==> config.mk <==
export PLATFORM = asap7
export DESIGN_NAME = freq_div_multi
export DESIGN_NICKNAME = d
export VERILOG_FILES = /design/src/rtl/fdiv_pkg.sv /design/src/rtl/fdiv_channel.sv /design/src/rtl/freq_div_multi.sv
export SDC_FILE = /design/constraint.sdc
export NUM_CORES = 1
export LEC_CHECK = 0
export BUFFER_PORTS_ARGS = -buffer_cell BUFx2_ASAP7_75t_R
export CORE_ASPECT_RATIO = 0.8
export CORE_UTILIZATION = 59
export CORNER = TC
export CTS_BUF_LIST = BUFx4_ASAP7_75t_R BUFx8_ASAP7_75t_R BUFx16f_ASAP7_75t_R
export DETAILED_ROUTE_END_ITERATION = 12
export PLACE_DENSITY = 0.8
export SYNTH_ARGS = -nofsm -noshare
export SYNTH_HDL_FRONTEND = slang
export SYNTH_SLANG_ARGS = --single-unit
==> constraint.sdc <==
# times in ps, capacitances in fF
create_clock -name iCLK -period 697 [get_ports iCLK]
set_input_delay 209.1 -clock iCLK [delete_from_list [all_inputs] [get_ports iCLK]]
set_output_delay 209.1 -clock iCLK [all_outputs]
set_load 2 [all_outputs]
==> src/rtl/fdiv_pkg.sv <==
// Shared constants and the reset half-period helper for the multi-channel frequency divider.
package fdiv_pkg;

  localparam int unsigned CNT_W_DEF = 32;
  localparam int unsigned CH_IDX_W  = 4;

  // Reset half-period in clock cycles, truncated.
  function automatic int unsigned calc_h0(input int unsigned clk_hz, input int unsigned def_hz);
    return clk_hz / (2 * def_hz);
  endfunction

endpackage

==> src/rtl/fdiv_channel.sv <==
// One divider channel: counter C, active half-period A, pending half-period P,
// registered square-wave output and rising-edge tick.
module fdiv_channel
  import fdiv_pkg::*;
#(
  parameter int unsigned      CNT_W = CNT_W_DEF,
  parameter logic [CNT_W-1:0] H0    = CNT_W'(calc_h0(50000000, 4))
) (
  input  logic             iCLK,
  input  logic             iRST_N,
  input  logic             iEN,
  input  logic             iSYNC,
  input  logic             iWR,
  input  logic [CNT_W-1:0] iWR_DIV,
  output logic             oSIG,
  output logic             oTICK
);

  logic [CNT_W-1:0] r_c;
  logic [CNT_W-1:0] r_a;
  logic [CNT_W-1:0] r_p;
  logic             r_sig;
  logic             r_tick;
  logic             w_wrap;
  logic [CNT_W-1:0] w_next_a;

  assign w_wrap   = (r_c == (r_a - CNT_W'(1)));
  // A write landing on the update cycle goes straight into A as well as P.
  assign w_next_a = iWR ? iWR_DIV : r_p;

  always_ff @(posedge iCLK or negedge iRST_N) begin
    if (!iRST_N) begin
      r_c    <= '0;
      r_a    <= H0;
      r_p    <= H0;
      r_sig  <= 1'b0;
      r_tick <= 1'b0;
    end else begin
      if (iWR) begin
        r_p <= iWR_DIV;
      end
      r_tick <= 1'b0;
      if (iSYNC) begin
        r_c   <= '0;
        r_sig <= 1'b0;
      end else if (!iEN) begin
        r_c   <= '0;
        r_sig <= 1'b0;
        r_a   <= w_next_a;
      end else if (w_wrap) begin
        r_c    <= '0;
        r_sig  <= ~r_sig;
        r_tick <= ~r_sig;
        r_a    <= w_next_a;
      end else begin
        r_c <= r_c + CNT_W'(1);
      end
    end
  end

  assign oSIG  = r_sig;
  assign oTICK = r_tick;

endmodule

==> src/rtl/freq_div_multi.sv <==
// Multi-channel programmable square-wave divider with glitch-free retune and write decode.
// Optional FDIV_PHASE_SYNC_EN adds iSYNC, which zeroes every channel for phase alignment.
module freq_div_multi
  import fdiv_pkg::*;
#(
  parameter int unsigned CLK_HZ = 50000000,
  parameter int unsigned CH     = 4,
  parameter int unsigned CNT_W  = CNT_W_DEF,
  parameter int unsigned DEF_HZ = 4
) (
  input  logic                iCLK,
  input  logic                iRST_N,
`ifdef FDIV_PHASE_SYNC_EN
  input  logic                iSYNC,
`endif
  input  logic [CH-1:0]       iEN,
  input  logic                iWR,
  input  logic [CH_IDX_W-1:0] iWR_CH,
  input  logic [CNT_W-1:0]    iWR_DIV,
  output logic [CH-1:0]       oSIG,
  output logic [CH-1:0]       oTICK,
  output logic                oERR
);

  localparam logic [CNT_W-1:0] H0 = CNT_W'(calc_h0(CLK_HZ, DEF_HZ));

  logic w_wr_ok;
  logic w_sync;
  logic r_err;

`ifdef FDIV_PHASE_SYNC_EN
  assign w_sync = iSYNC;
`else
  assign w_sync = 1'b0;
`endif

  assign w_wr_ok = iWR && (32'(iWR_CH) < CH) && (iWR_DIV != '0);

  always_ff @(posedge iCLK or negedge iRST_N) begin
    if (!iRST_N) begin
      r_err <= 1'b0;
    end else begin
      r_err <= iWR && !w_wr_ok;
    end
  end

  assign oERR = r_err;

  for (genvar g = 0; g < int'(CH); g++) begin : g_ch
    logic w_wr_sel;
    assign w_wr_sel = w_wr_ok && (iWR_CH == CH_IDX_W'(g));

    fdiv_channel #(
      .CNT_W (CNT_W),
      .H0    (H0)
    ) u_ch (
      .iCLK    (iCLK),
      .iRST_N  (iRST_N),
      .iEN     (iEN[g]),
      .iSYNC   (w_sync),
      .iWR     (w_wr_sel),
      .iWR_DIV (iWR_DIV),
      .oSIG    (oSIG[g]),
      .oTICK   (oTICK[g])
    );
  end

endmodule

==> asap7_excerpts/config.mk <==
# Excerpt of asap7/config.mk
# A value set with ?= is a default, which the design's own settings replace.
export DONT_USE_CELLS          = *x1p*_ASAP7* *xp*_ASAP7*
export DONT_USE_CELLS          += SDF* ICG*
export IO_PLACER_H             ?= M4
export IO_PLACER_V             ?= M5
export PLACE_DENSITY ?= 0.60
export MIN_ROUTING_LAYER       ?= M2
export MIN_CLK_ROUTING_LAYER   ?= M4
export MAX_ROUTING_LAYER       ?= M7
==> asap7_excerpts/tech.lef <==
# Excerpt of asap7/lef/asap7_tech_1x_201209.lef
LAYER M2
  TYPE ROUTING ;
  DIRECTION HORIZONTAL ;
  WIDTH 0.018 ;
  PITCH 0.045 0.036 ;
END M2
LAYER M3
  TYPE ROUTING ;
  DIRECTION VERTICAL ;
  PITCH 0.036 ;
  WIDTH 0.018 ;
END M3
LAYER M4
  TYPE ROUTING ;
  DIRECTION HORIZONTAL ;
  PITCH 0.048 ;
  WIDTH 0.024 ;
END M4
LAYER M5
  TYPE ROUTING ;
  DIRECTION VERTICAL ;
  PITCH 0.048 ;
  WIDTH 0.024 ;
END M5
LAYER M6
  TYPE ROUTING ;
  DIRECTION HORIZONTAL ;
  PITCH 0.064 ;
  WIDTH 0.032 ;
END M6
LAYER M7
  TYPE ROUTING ;
  DIRECTION VERTICAL ;
  PITCH 0.064 ;
  WIDTH 0.032 ;
  TYPE ROUTING ;
  DIRECTION VERTICAL ;
END M7
# Excerpt of asap7/lef/asap7sc7p5t_28_R_1x_220121a.lef
SITE asap7sc7p5t
  CLASS CORE ;
  SIZE 0.054 BY 0.270 ;
END asap7sc7p5t
==> asap7_excerpts/setRC.tcl <==
# Excerpt of asap7/setRC.tcl
# kohm/um and fF/um, for estimates until the routed wires are extracted.
set_layer_rc -layer M2 -resistance 4.62311E-02 -capacitance 1.84542E-01
set_layer_rc -layer M3 -resistance 3.63251E-02 -capacitance 1.53955E-01
set_layer_rc -layer M4 -resistance 2.03083E-02 -capacitance 1.89434E-01
set_layer_rc -layer M5 -resistance 1.93005E-02 -capacitance 1.71593E-01
set_layer_rc -layer M6 -resistance 1.18619E-02 -capacitance 1.76146E-01
set_layer_rc -layer M7 -resistance 1.25311E-02 -capacitance 1.47030E-01
set_wire_rc -signal -resistance 3.23151E-02 -capacitance 1.73323E-01
set_wire_rc -clock -resistance 5.13971E-02 -capacitance 1.44549E-01
==> asap7_excerpts/cells.lib <==
/* Parts of the Liberty data used for synthesis and timing (excerpt, values as in the source). It
   holds, for a selection of cell families, the type with the most instances after synthesis. Some
   cells of the worst setup path after synthesis are included. Some of that path's arcs have their
   delay table, in full. Where several tables fit an arc's edges, the slowest sets its delay; tables
   that set no delay on this path are left out. Units and nominal conditions, the same in each file,
   are given once. Everything else is left out. */
/* asap7/lib/NLDM/asap7sc7p5t_AO_RVT_TT_nldm_211120.lib.gz */
library (asap7sc7p5t_AO_RVT_TT_nldm_211120) {
  delay_model : table_lookup;
  capacitive_load_unit (1,ff);
  leakage_power_unit : "1pW";
  time_unit : "1ps";
  voltage_unit : "1V";
  nom_temperature : 25;
  nom_voltage : 0.7;
  operating_conditions (PVT_0P7V_25C) {
    process : 1;
    temperature : 25;
    voltage : 0.7;
  }
  lu_table_template (delay_template_7x7_x1) {
    variable_1 : input_net_transition;
    variable_2 : total_output_net_capacitance;
  }
  cell (AOI22x1_ASAP7_75t_R) {
    area : 0.1458;
    pin (Y) {
      direction : output;
      function : "(!A1 * !B1) + (!A1 * !B2) + (!A2 * !B1) + (!A2 * !B2)";
      timing () {
        related_pin : "A1";
        timing_sense : negative_unate;
        timing_type : combinational;
        when : "(A2 * !B1 * B2)";
        cell_rise (delay_template_7x7_x1) {
          index_1 ("5, 10, 20, 40, 80, 160, 320");
          index_2 ("0.72, 1.44, 2.88, 5.76, 11.52, 23.04, 46.08");
          values ( \
            "11.9119, 14.7944, 20.4675, 31.5517, 53.8371, 98.3511, 187.298", \
            "13.4671, 16.2795, 21.9678, 33.1668, 55.4268, 99.8617, 188.826", \
            "16.7676, 19.6, 25.3211, 36.3943, 58.5969, 103.19, 192.053", \
            "21.9126, 25.5721, 31.938, 43.2274, 65.4232, 109.912, 199.118", \
            "28.8162, 33.653, 42.343, 56.1281, 79.0541, 123.412, 211.891", \
            "38.3388, 44.8957, 56.3302, 74.6588, 104.421, 150.916, 240.135", \
            "51.9331, 60.1786, 75.2712, 100.159, 138.981, 200.812, 295.481" \
          );
        }
      }
    }
    pin (A1) {
      direction : input;
      capacitance : 1.07125;
    }
    pin (A2) {
      direction : input;
      capacitance : 1.20547;
    }
    pin (B1) {
      direction : input;
      capacitance : 0.977455;
    }
    pin (B2) {
      direction : input;
      capacitance : 1.12135;
    }
  }
}
/* asap7/lib/NLDM/asap7sc7p5t_INVBUF_RVT_TT_nldm_220122.lib.gz */
library (asap7sc7p5t_INVBUF_RVT_TT_nldm_211120) {
  lu_table_template (delay_template_7x7_x1) {
    variable_1 : input_net_transition;
    variable_2 : total_output_net_capacitance;
  }
  cell (BUFx2_ASAP7_75t_R) {
    area : 0.0729;
    pin (Y) {
      direction : output;
      function : "A";
      timing () {
        related_pin : "A";
        timing_sense : positive_unate;
        timing_type : combinational;
        cell_rise (delay_template_7x7_x1) {
          index_1 ("5, 10, 20, 40, 80, 160, 320");
          index_2 ("1.44, 2.88, 5.76, 11.52, 23.04, 46.08, 92.16");
          values ( \
            "17.1391, 20.4947, 26.5415, 38.1179, 60.9729, 106.576, 197.685", \
            "18.9382, 22.2233, 28.3809, 39.8884, 62.7182, 108.327, 199.436", \
            "22.2077, 25.515, 31.5351, 43.0399, 65.9169, 111.526, 202.637", \
            "27.6291, 31.04, 37.1229, 48.6769, 71.4952, 117.088, 208.215", \
            "34.9755, 38.488, 44.615, 56.2311, 79.1033, 124.755, 215.846", \
            "44.65, 48.4698, 54.6971, 66.3408, 89.2373, 135.164, 226.117", \
            "56.8816, 61.3067, 67.9985, 79.7046, 102.412, 148.057, 239.265" \
          );
        }
      }
    }
    pin (A) {
      direction : input;
      capacitance : 0.534279;
    }
  }
  cell (INVx1_ASAP7_75t_R) {
    area : 0.04374;
    leakage_power () {
      value : 51.1588;
    }
    pin (Y) {
      direction : output;
      function : "!A";
    }
    pin (A) {
      direction : input;
      capacitance : 0.619928;
    }
  }
}
/* asap7/lib/NLDM/asap7sc7p5t_OA_RVT_TT_nldm_211120.lib.gz */
library (asap7sc7p5t_OA_RVT_TT_nldm_211120) {
  cell (OA21x2_ASAP7_75t_R) {
    area : 0.10206;
    leakage_power () {
      value : 177.822;
    }
    pin (Y) {
      direction : output;
      function : "(A1 * B) + (A2 * B)";
    }
    pin (A1) {
      direction : input;
      capacitance : 0.554684;
    }
    pin (A2) {
      direction : input;
      capacitance : 0.584891;
    }
    pin (B) {
      direction : input;
      capacitance : 0.572654;
    }
  }
}
/* asap7/lib/NLDM/asap7sc7p5t_SEQ_RVT_TT_nldm_220123.lib */
library (asap7sc7p5t_SEQ_RVT_TT_nldm_220123) {
  cell (DFFASRHQNx1_ASAP7_75t_R) {
    area : 0.37908;
    leakage_power () {
      value : 288.555;
    }
    pin (QN) {
      direction : output;
      function : "IQN";
    }
    pin (CLK) {
      direction : input;
      capacitance : 0.462899;
    }
    pin (D) {
      direction : input;
      capacitance : 0.561679;
    }
    pin (RESETN) {
      direction : input;
      capacitance : 0.73979;
    }
    pin (SETN) {
      direction : input;
      capacitance : 1.07945;
    }
    ff (IQN,IQNN) {
      clear : "!SETN";
      clocked_on : "CLK";
      next_state : "!D";
      preset : "!RESETN";
    }
  }
}
/* asap7/lib/NLDM/asap7sc7p5t_SIMPLE_RVT_TT_nldm_211120.lib.gz */
library (asap7sc7p5t_SIMPLE_RVT_TT_nldm_211120) {
  lu_table_template (delay_template_7x7_x1) {
    variable_1 : input_net_transition;
    variable_2 : total_output_net_capacitance;
  }
  cell (AND3x1_ASAP7_75t_R) {
    area : 0.08748;
    leakage_power () {
      value : 100.76;
    }
    pin (Y) {
      direction : output;
      function : "(A * B * C)";
    }
    pin (A) {
      direction : input;
      capacitance : 0.589755;
    }
    pin (B) {
      direction : input;
      capacitance : 0.553015;
    }
    pin (C) {
      direction : input;
      capacitance : 0.55229;
    }
  }
  cell (NAND2x1_ASAP7_75t_R) {
    area : 0.08748;
    leakage_power () {
      value : 91.2355;
    }
    pin (Y) {
      direction : output;
      function : "(!A) + (!B)";
    }
    pin (A) {
      direction : input;
      capacitance : 0.990183;
    }
    pin (B) {
      direction : input;
      capacitance : 0.990331;
    }
  }
  cell (OR2x2_ASAP7_75t_R) {
    area : 0.08748;
    pin (Y) {
      direction : output;
      function : "(A) + (B)";
      timing () {
        related_pin : "A";
        timing_sense : positive_unate;
        timing_type : combinational;
        cell_rise (delay_template_7x7_x1) {
          index_1 ("5, 10, 20, 40, 80, 160, 320");
          index_2 ("1.44, 2.88, 5.76, 11.52, 23.04, 46.08, 92.16");
          values ( \
            "18.6901, 22.0981, 28.1946, 39.828, 62.7458, 108.406, 199.599", \
            "20.4722, 23.8963, 29.9956, 41.6585, 64.5177, 110.19, 201.386", \
            "23.8738, 27.2537, 33.3505, 44.9818, 67.9109, 113.58, 204.769", \
            "29.8404, 33.2585, 39.3659, 51.0192, 73.9424, 119.623, 210.833", \
            "38.0545, 41.5903, 47.7519, 59.4375, 82.4002, 128.119, 219.318", \
            "49.3226, 53.1537, 59.5114, 71.1667, 94.0914, 140.148, 231.045", \
            "64.564, 68.8534, 75.5982, 87.3846, 110.06, 155.715, 246.854" \
          );
        }
      }
    }
    pin (A) {
      direction : input;
      capacitance : 0.506717;
    }
    pin (B) {
      direction : input;
      capacitance : 0.520764;
    }
  }
}
# == Yosys cells after proc, flatten, opt, wreduce, memory -nomap -nowiden ==
# Index checks and enable logic that the tools add are counted.
# totals
regBits,393
inputBits,43
out_inout_bits,9
wordCells,91
# op_classes
n_eq_ne,11
n_reduce_logical,10
bitwise,4
muxes,36
n_addsub,8
magnitude_cmp,1
# ops
operator,n
$mux 32,20
$add 32x1->32 const B,4
$eq 32x32->1,4
$sub 32x1->32 const B,4
$reduce_bool 32->1,1
$mux 1,16
$eq 4x2->1 const B,2
$ne 2x1->1 const B,4
$logic_and 1x1->1,7
$eq 4x1->1 const B,1
$logic_not 4->1,1
$lt 4x3->1 const B,1
$not 1->1,4
$logic_not 1->1,1

# == Longest topological paths before layout ==
# depth
depth_word,7
ltp_mapped,13
mapped_depth_nobuf,8

# == Modules after synthesis ==
# Synthesis repeated with hierarchy kept, for this count alone.
# unflattened
hier_cells,2306
hier_area_um2,348.360
# by_module_without_submodules
module,area_each_um2,seq_area_each_um2,cells_each,instances
fdiv_channel,86.518,37.150,571,4
freq_div_multi,2.289,0.379,22,1

# == Worst setup path before layout ==
# OpenSTA, ideal clock, no wires.
# synth_timing
kind,input -> register
start,input iWR_DIV[28]
end,register g_ch[2].u_ch.r_a[0]
setup_ps,25.9
n_path_buf,2
setup_slack_ps,214.8
arrival_time_ps,456.3
path_stages,10
required_ps,671.1
cell_sequence,OR4x1 -> NOR2x1 -> AND4x1 -> OR2x2 -> OR3x1 -> BUFx2 -> BUFx2 -> NOR2x1 -> AO21x1 -> AOI22x1
# synth_between
elab_chain_cells,6
# synth_rtl
item,line,text
start: declaration,freq_div_multi.sv:19,"input logic [CNT_W-1:0] iWR_DIV,"
$reduce_bool 32->1 (*),freq_div_multi.sv:37,assign w_wr_ok = iWR && (32'(iWR_CH) < CH) && (iWR_DIV != '0);
$logic_and 1x1->1 (*),freq_div_multi.sv:37,
$logic_and 1x1->1 (*),freq_div_multi.sv:51,assign w_wr_sel = w_wr_ok && (iWR_CH == CH_IDX_W'(g));
$mux 32 (*),fdiv_channel.sv:29,assign w_next_a = iWR ? iWR_DIV : r_p;
$mux 32,fdiv_channel.sv:50,end else if (w_wrap) begin
$mux 32 (*),fdiv_channel.sv:46,end else if (!iEN) begin
end signal: assignment,fdiv_channel.sv:49,r_a <= w_next_a;
end signal: assignment,fdiv_channel.sv:54,r_a <= w_next_a;
end: declaration,fdiv_channel.sv:20,logic [CNT_W-1:0] r_a;
# Mark *: on every way between the ends. The rest lies on a longest branch, timed or not. The select of a mux whose other input is x is not followed.
# A chain may end at the register's enable or synchronous reset.

# == Worst setup path in the final report ==
# layout_timing
start,register g_ch[2].u_ch.r_a[0]
end,register g_ch[2].u_ch.r_a[13]
# layout_between
elab_chain_cells,3
# layout_rtl
item,line,text
$sub 32x1->32,fdiv_channel.sv:27,assign w_wrap = (r_c == (r_a - CNT_W'(1)));
$eq 32x32->1,fdiv_channel.sv:27,
$ne 2x1->1 (no source line),-,
# No other way between the ends.

# == The excerpt's cells in the synthesized netlist ==
# synth_cells_by_type
cell_type,n,total_area_um2
DFFASRHQNx1,393,148.978
AND3x1,245,21.433
NAND2x1,235,20.558
INVx1,161,7.042
OA21x2,141,14.390
BUFx2,96,6.998
OR2x2,49,4.287
AOI22x1,5,0.729
types not in the excerpt (34),951,111.041
all cells,2276,335.457

# == Cell delays on the worst setup path before layout ==
# OpenSTA, ideal clock, no wires.
# synth_launch
kind,input -> register
port_arrival_ps,209.1
# synth_arcs
cell_type,pins,edges,in_slew_ps,load_cap_fF,cell_delay_ps,out_arrival_ps
OR4x1,D -> Y,fall -> fall,0.0,1.00,37.3,246.4
NOR2x1,A -> Y,fall -> rise,16.1,0.57,11.9,258.2
AND4x1,D -> Y,rise -> rise,12.2,1.03,32.6,290.9
OR2x2,A -> Y,rise -> rise,17.4,2.15,24.6,315.5
OR3x1,C -> Y,rise -> rise,14.1,0.53,16.5,332.0
BUFx2,A -> Y,rise -> rise,8.4,7.16,30.6,362.6
BUFx2,A -> Y,rise -> rise,34.9,7.10,38.4,401.0
NOR2x1,B -> Y,rise -> fall,35.0,0.57,13.5,414.5
AO21x1,B -> Y,fall -> fall,13.3,1.67,26.8,441.3
AOI22x1,A1 -> Y,fall -> rise,16.3,0.56,14.9,456.3
# synth_path_end
arrival_time_ps,456.3
required_ps,671.1
setup_slack_ps,214.8

==> flow_metrics.tcl <==
set metrics [dict create \
    status "complete, but fails checks" \
    violations "slew limit" \
    drt_pass1_iterations 4 \
    ys_seq_elements 393 \
    vias 22900 \
    tritoncts "built" \
    die_w_um 28.7 \
    synthFlopType "DFFASRHQNx1" \
    hold_viol 0 \
    synth_common_cells "DFFASRHQNx1 (393), AND3x1 (245), NAND2x1 (235)" \
    fin_crit_sh_pct 88.7 \
    grt_usage_pct 11.9 \
    m4_usage_pct 2.59 \
    fin_skew_ps 10.6 \
    crit_path_end "g_ch[2].u_ch.r_a[13]$_DFFE_PN0P_" \
    hpwl_um 4730 \
    crit_required_ps 770 \
    r2r-start "g_ch[2].u_ch.r_a[0]$_DFFE_PN0P_" \
    routedWlPerCell_um 2.36 \
    crit_start "g_ch[2].u_ch.r_a[0]$_DFFE_PN0P_" \
    syn_area_um2 335 \
    synth_most_common_cell "DFFASRHQNx1" \
    rr_endpoint "g_ch[2].u_ch.r_a[13]$_DFFE_PN0P_" \
    cts_resized 0 \
    critPathArrivalTime_ps 691 \
    setup-violations-final 0 \
    ant_nets 0 \
    leakage_nw 237 \
    die_h_um 23.3 \
    grtUsagem3_pct 23.2 \
    cts_hold_buf 0 \
    yosysWarningCount 1 \
    gr-total-overflow 0 \
    drt-vias-per-instance 8.04 \
    final_cell_area_um2 362 \
    cap_violations 0 \
    grt_max_degree 133 \
    grt_use_m2_pct 31.1 \
    routed_wl_um 6720 \
    place.gp.congestion 0.609 \
    yosysTopAreaCellShare_pct 44.4 \
    ir_drop_mv 3.02 \
    grt-busiest-layer "M2" \
    remaining_drc_errors 0 \
    rsz0062_at_grt "false" \
    h-tree-depth 1 \
    reg2reg_depth 9 \
    layout-drive-gt1-share_pct 24.9 \
    relSlewSlack_pct -8.44 \
    seq_area_frac_synth_pct 44.4 \
    endpoint_kind "register" \
    grt_pass1_wl_um 10500 \
    die_area_um2 669 \
    num_rows 78 \
    max_freq_mhz 1620 \
    cts_sinks 393 \
    start_kind "register" \
    cts.clk_slew.worst_paths_ps 18 \
    io_buffer_count 51 \
    period_needed_ps 618 \
    post_dp_cell_area_um2 354 \
    regToRegSetupSlack_ps 79 \
    hold_class "reg2reg" \
    drtIter0Drc 785 \
    synth_top_cell_by_area "DFFASRHQNx1" \
    syn_avg_cell_area_um2 0.147 \
    nets 2677 \
    worstMarginPinSlew_ps 347 \
    clock_path_buffers 3 \
    worst-setup-path-type "reg2reg" \
    cts-root-buf "BUFx8" \
    finalSetupTns_ps 0 \
    maxSlewViolCount 74 \
    placedCellCount 2807 \
    core_area_um2 561 \
    yosysUniqueCellTypes 42 \
    hold_depth 2 \
    grt_pass1_vias 19900 \
    start_util_pct 59.8 \
    diodes 0 \
    synth_cells 2276 \
    syn_to_final_growth_pct 7.94 \
    p_per_area_nw_per_um2 4240 \
    crit_fanout 32 \
    fin_cells 2845 \
    cts_buffers 21 \
    synthTopCellsByArea "DFFASRHQNx1 (44%), XNOR2x2 (6.7%), AND3x1 (6.4%), NAND2x1 (6.1%), OA21x2 (4.3%)" \
    async_flop_share_pct 100 \
    postCtsSetupRepairBufs 0 \
    clk_latency_ps 96 \
    io_pins 52 \
]
-- critical path, cell delays in order (launching register included) --
cell and delay, ps:
DFFASRHQNx1 88, AND4x2 67, AND4x1 90, BUFx3 50
AND4x1 39, XNOR2x2 40, OR4x1 39, OR5x1 57
NAND2x2 60, AO22x2 49
-- placed cells by master, fill, tap and decap left out, types with 3 or more instances in the layout --
cell type / Yosys / routed
AND2x2: 83 / 83
NOR3x1: 9 / 9
AOI21x1: 13 / 13
BUFx16f: 0 / 18
AND4x1: 74 / 74
NAND2x1: 235 / 235
AO22x2: 27 / 27
XNOR2x2: 140 / 140
BUFx3: 26 / 13
BUFx2: 96 / 50
AO221x1: 3 / 3
OA211x2: 12 / 12
OA21x2: 141 / 141
TIEHIx1: 1 / 393
DFFASRHQNx1: 393 / 393
BUFx8: 0 / 4
NAND3x1: 12 / 12
INVx3: 0 / 6
BUFx6f: 7 / 6
INVx6: 0 / 3
BUFx10: 0 / 3
OR2x2: 49 / 49
OR4x1: 35 / 35
AO22x1: 4 / 4
OAI21x1: 28 / 28
INVx1: 161 / 161
AOI211x1: 11 / 11
AO32x1: 4 / 4
OR5x1: 37 / 37
NOR2x1: 74 / 74
XOR2x2: 74 / 74
AND3x1: 245 / 245
OR3x1: 76 / 76
INVx5: 0 / 3
AO31x2: 4 / 4
AOI22x1: 5 / 5
AO21x1: 131 / 131
AND3x2: 10 / 10
AND5x1: 45 / 45
-- state kept, by name, indices dropped and copies added (netlist names) --
signal	flops
g_ch.u_ch.oTICK	4
g_ch.u_ch.r_p	128
g_ch.u_ch.r_a	128
g_ch.u_ch.r_c	128
oERR	1
g_ch.u_ch.oSIG	4
-- metal layers --
metal,vias up,wire length (um)
M2,12800,2550
M3,1781,3200
M6,0,2
M7,-,0
M4,107,821
M1,8168,-
M5,2,140
-- logic make-up after synthesis --
| group | Yosys count | share of synthesized area, % |
|---|---|---|
| AOI/OAI and AO/OA | 388 | 12.5 |
| xor gates and xnor gates | 214 | 10.2 |
| buffers and inverters | 291 | 5.25 |
| DFF | 393 | 44.4 |
| other | 1 | 0.0130 |
| and+or+nand+nor | 989 | 27.6 |
-- final cells by class --
type	count	area (um^2)
Inverter	161	7.04
Sequential cell	393	149
Clock buffer	22	6.40
Multi-Input combinational cell	1591	169
Tap cell	196	5.72
Tie cell	393	17.2
Timing Repair Buffer	73	6.44
Fill cell	2803	199
Clock inverter	16	1.47
-- through the flow --
step                      hold slack (ps)  setup WS, ps  power, mW  util, %
after floorplan                      65.7           215       1.04        -
after global placement               66.9           104       1.09     63.2
after detailed placement             67.1          91.5       1.09     63.2
after CTS                            66.3          91.8       1.53     64.6
after global routing                 67.8          66.2       1.58     64.6
final                                64.1          79.1       1.54     64.6
-- how the worst min path moves through the flow --
stage | slack [ps] | from | endpoint
final | 64 | g_ch[2].u_ch.r_p[4]$_DFF_PN1_ | g_ch[2].u_ch.r_a[4]$_DFFE_PN1P_
after global routing | 68 | g_ch[2].u_ch.r_p[11]$_DFF_PN1_ | g_ch[2].u_ch.r_p[11]$_DFF_PN1_
after CTS | 66 | g_ch[2].u_ch.r_p[4]$_DFF_PN1_ | g_ch[2].u_ch.r_a[4]$_DFFE_PN1P_
after detailed placement | 67 | g_ch[1].u_ch.r_p[12]$_DFF_PN1_ | g_ch[1].u_ch.r_p[12]$_DFF_PN1_
after global placement | 67 | g_ch[1].u_ch.r_p[5]$_DFF_PN0_ | g_ch[1].u_ch.r_p[5]$_DFF_PN0_
after floorplan | 66 | g_ch[2].u_ch.r_p[1]$_DFF_PN0_ | g_ch[2].u_ch.r_p[1]$_DFF_PN0_
-- where the power goes --
group / leakage [nW] / total, mW / switching [mW] / internal (mW)
registers: 67.8 / 0.706 / 0.0815 / 0.624
clock network: 11.8 / 0.448 / 0.241 / 0.207
logic: 158 / 0.383 / 0.179 / 0.204
No activity file was read; power rests on OpenSTA's default activity.
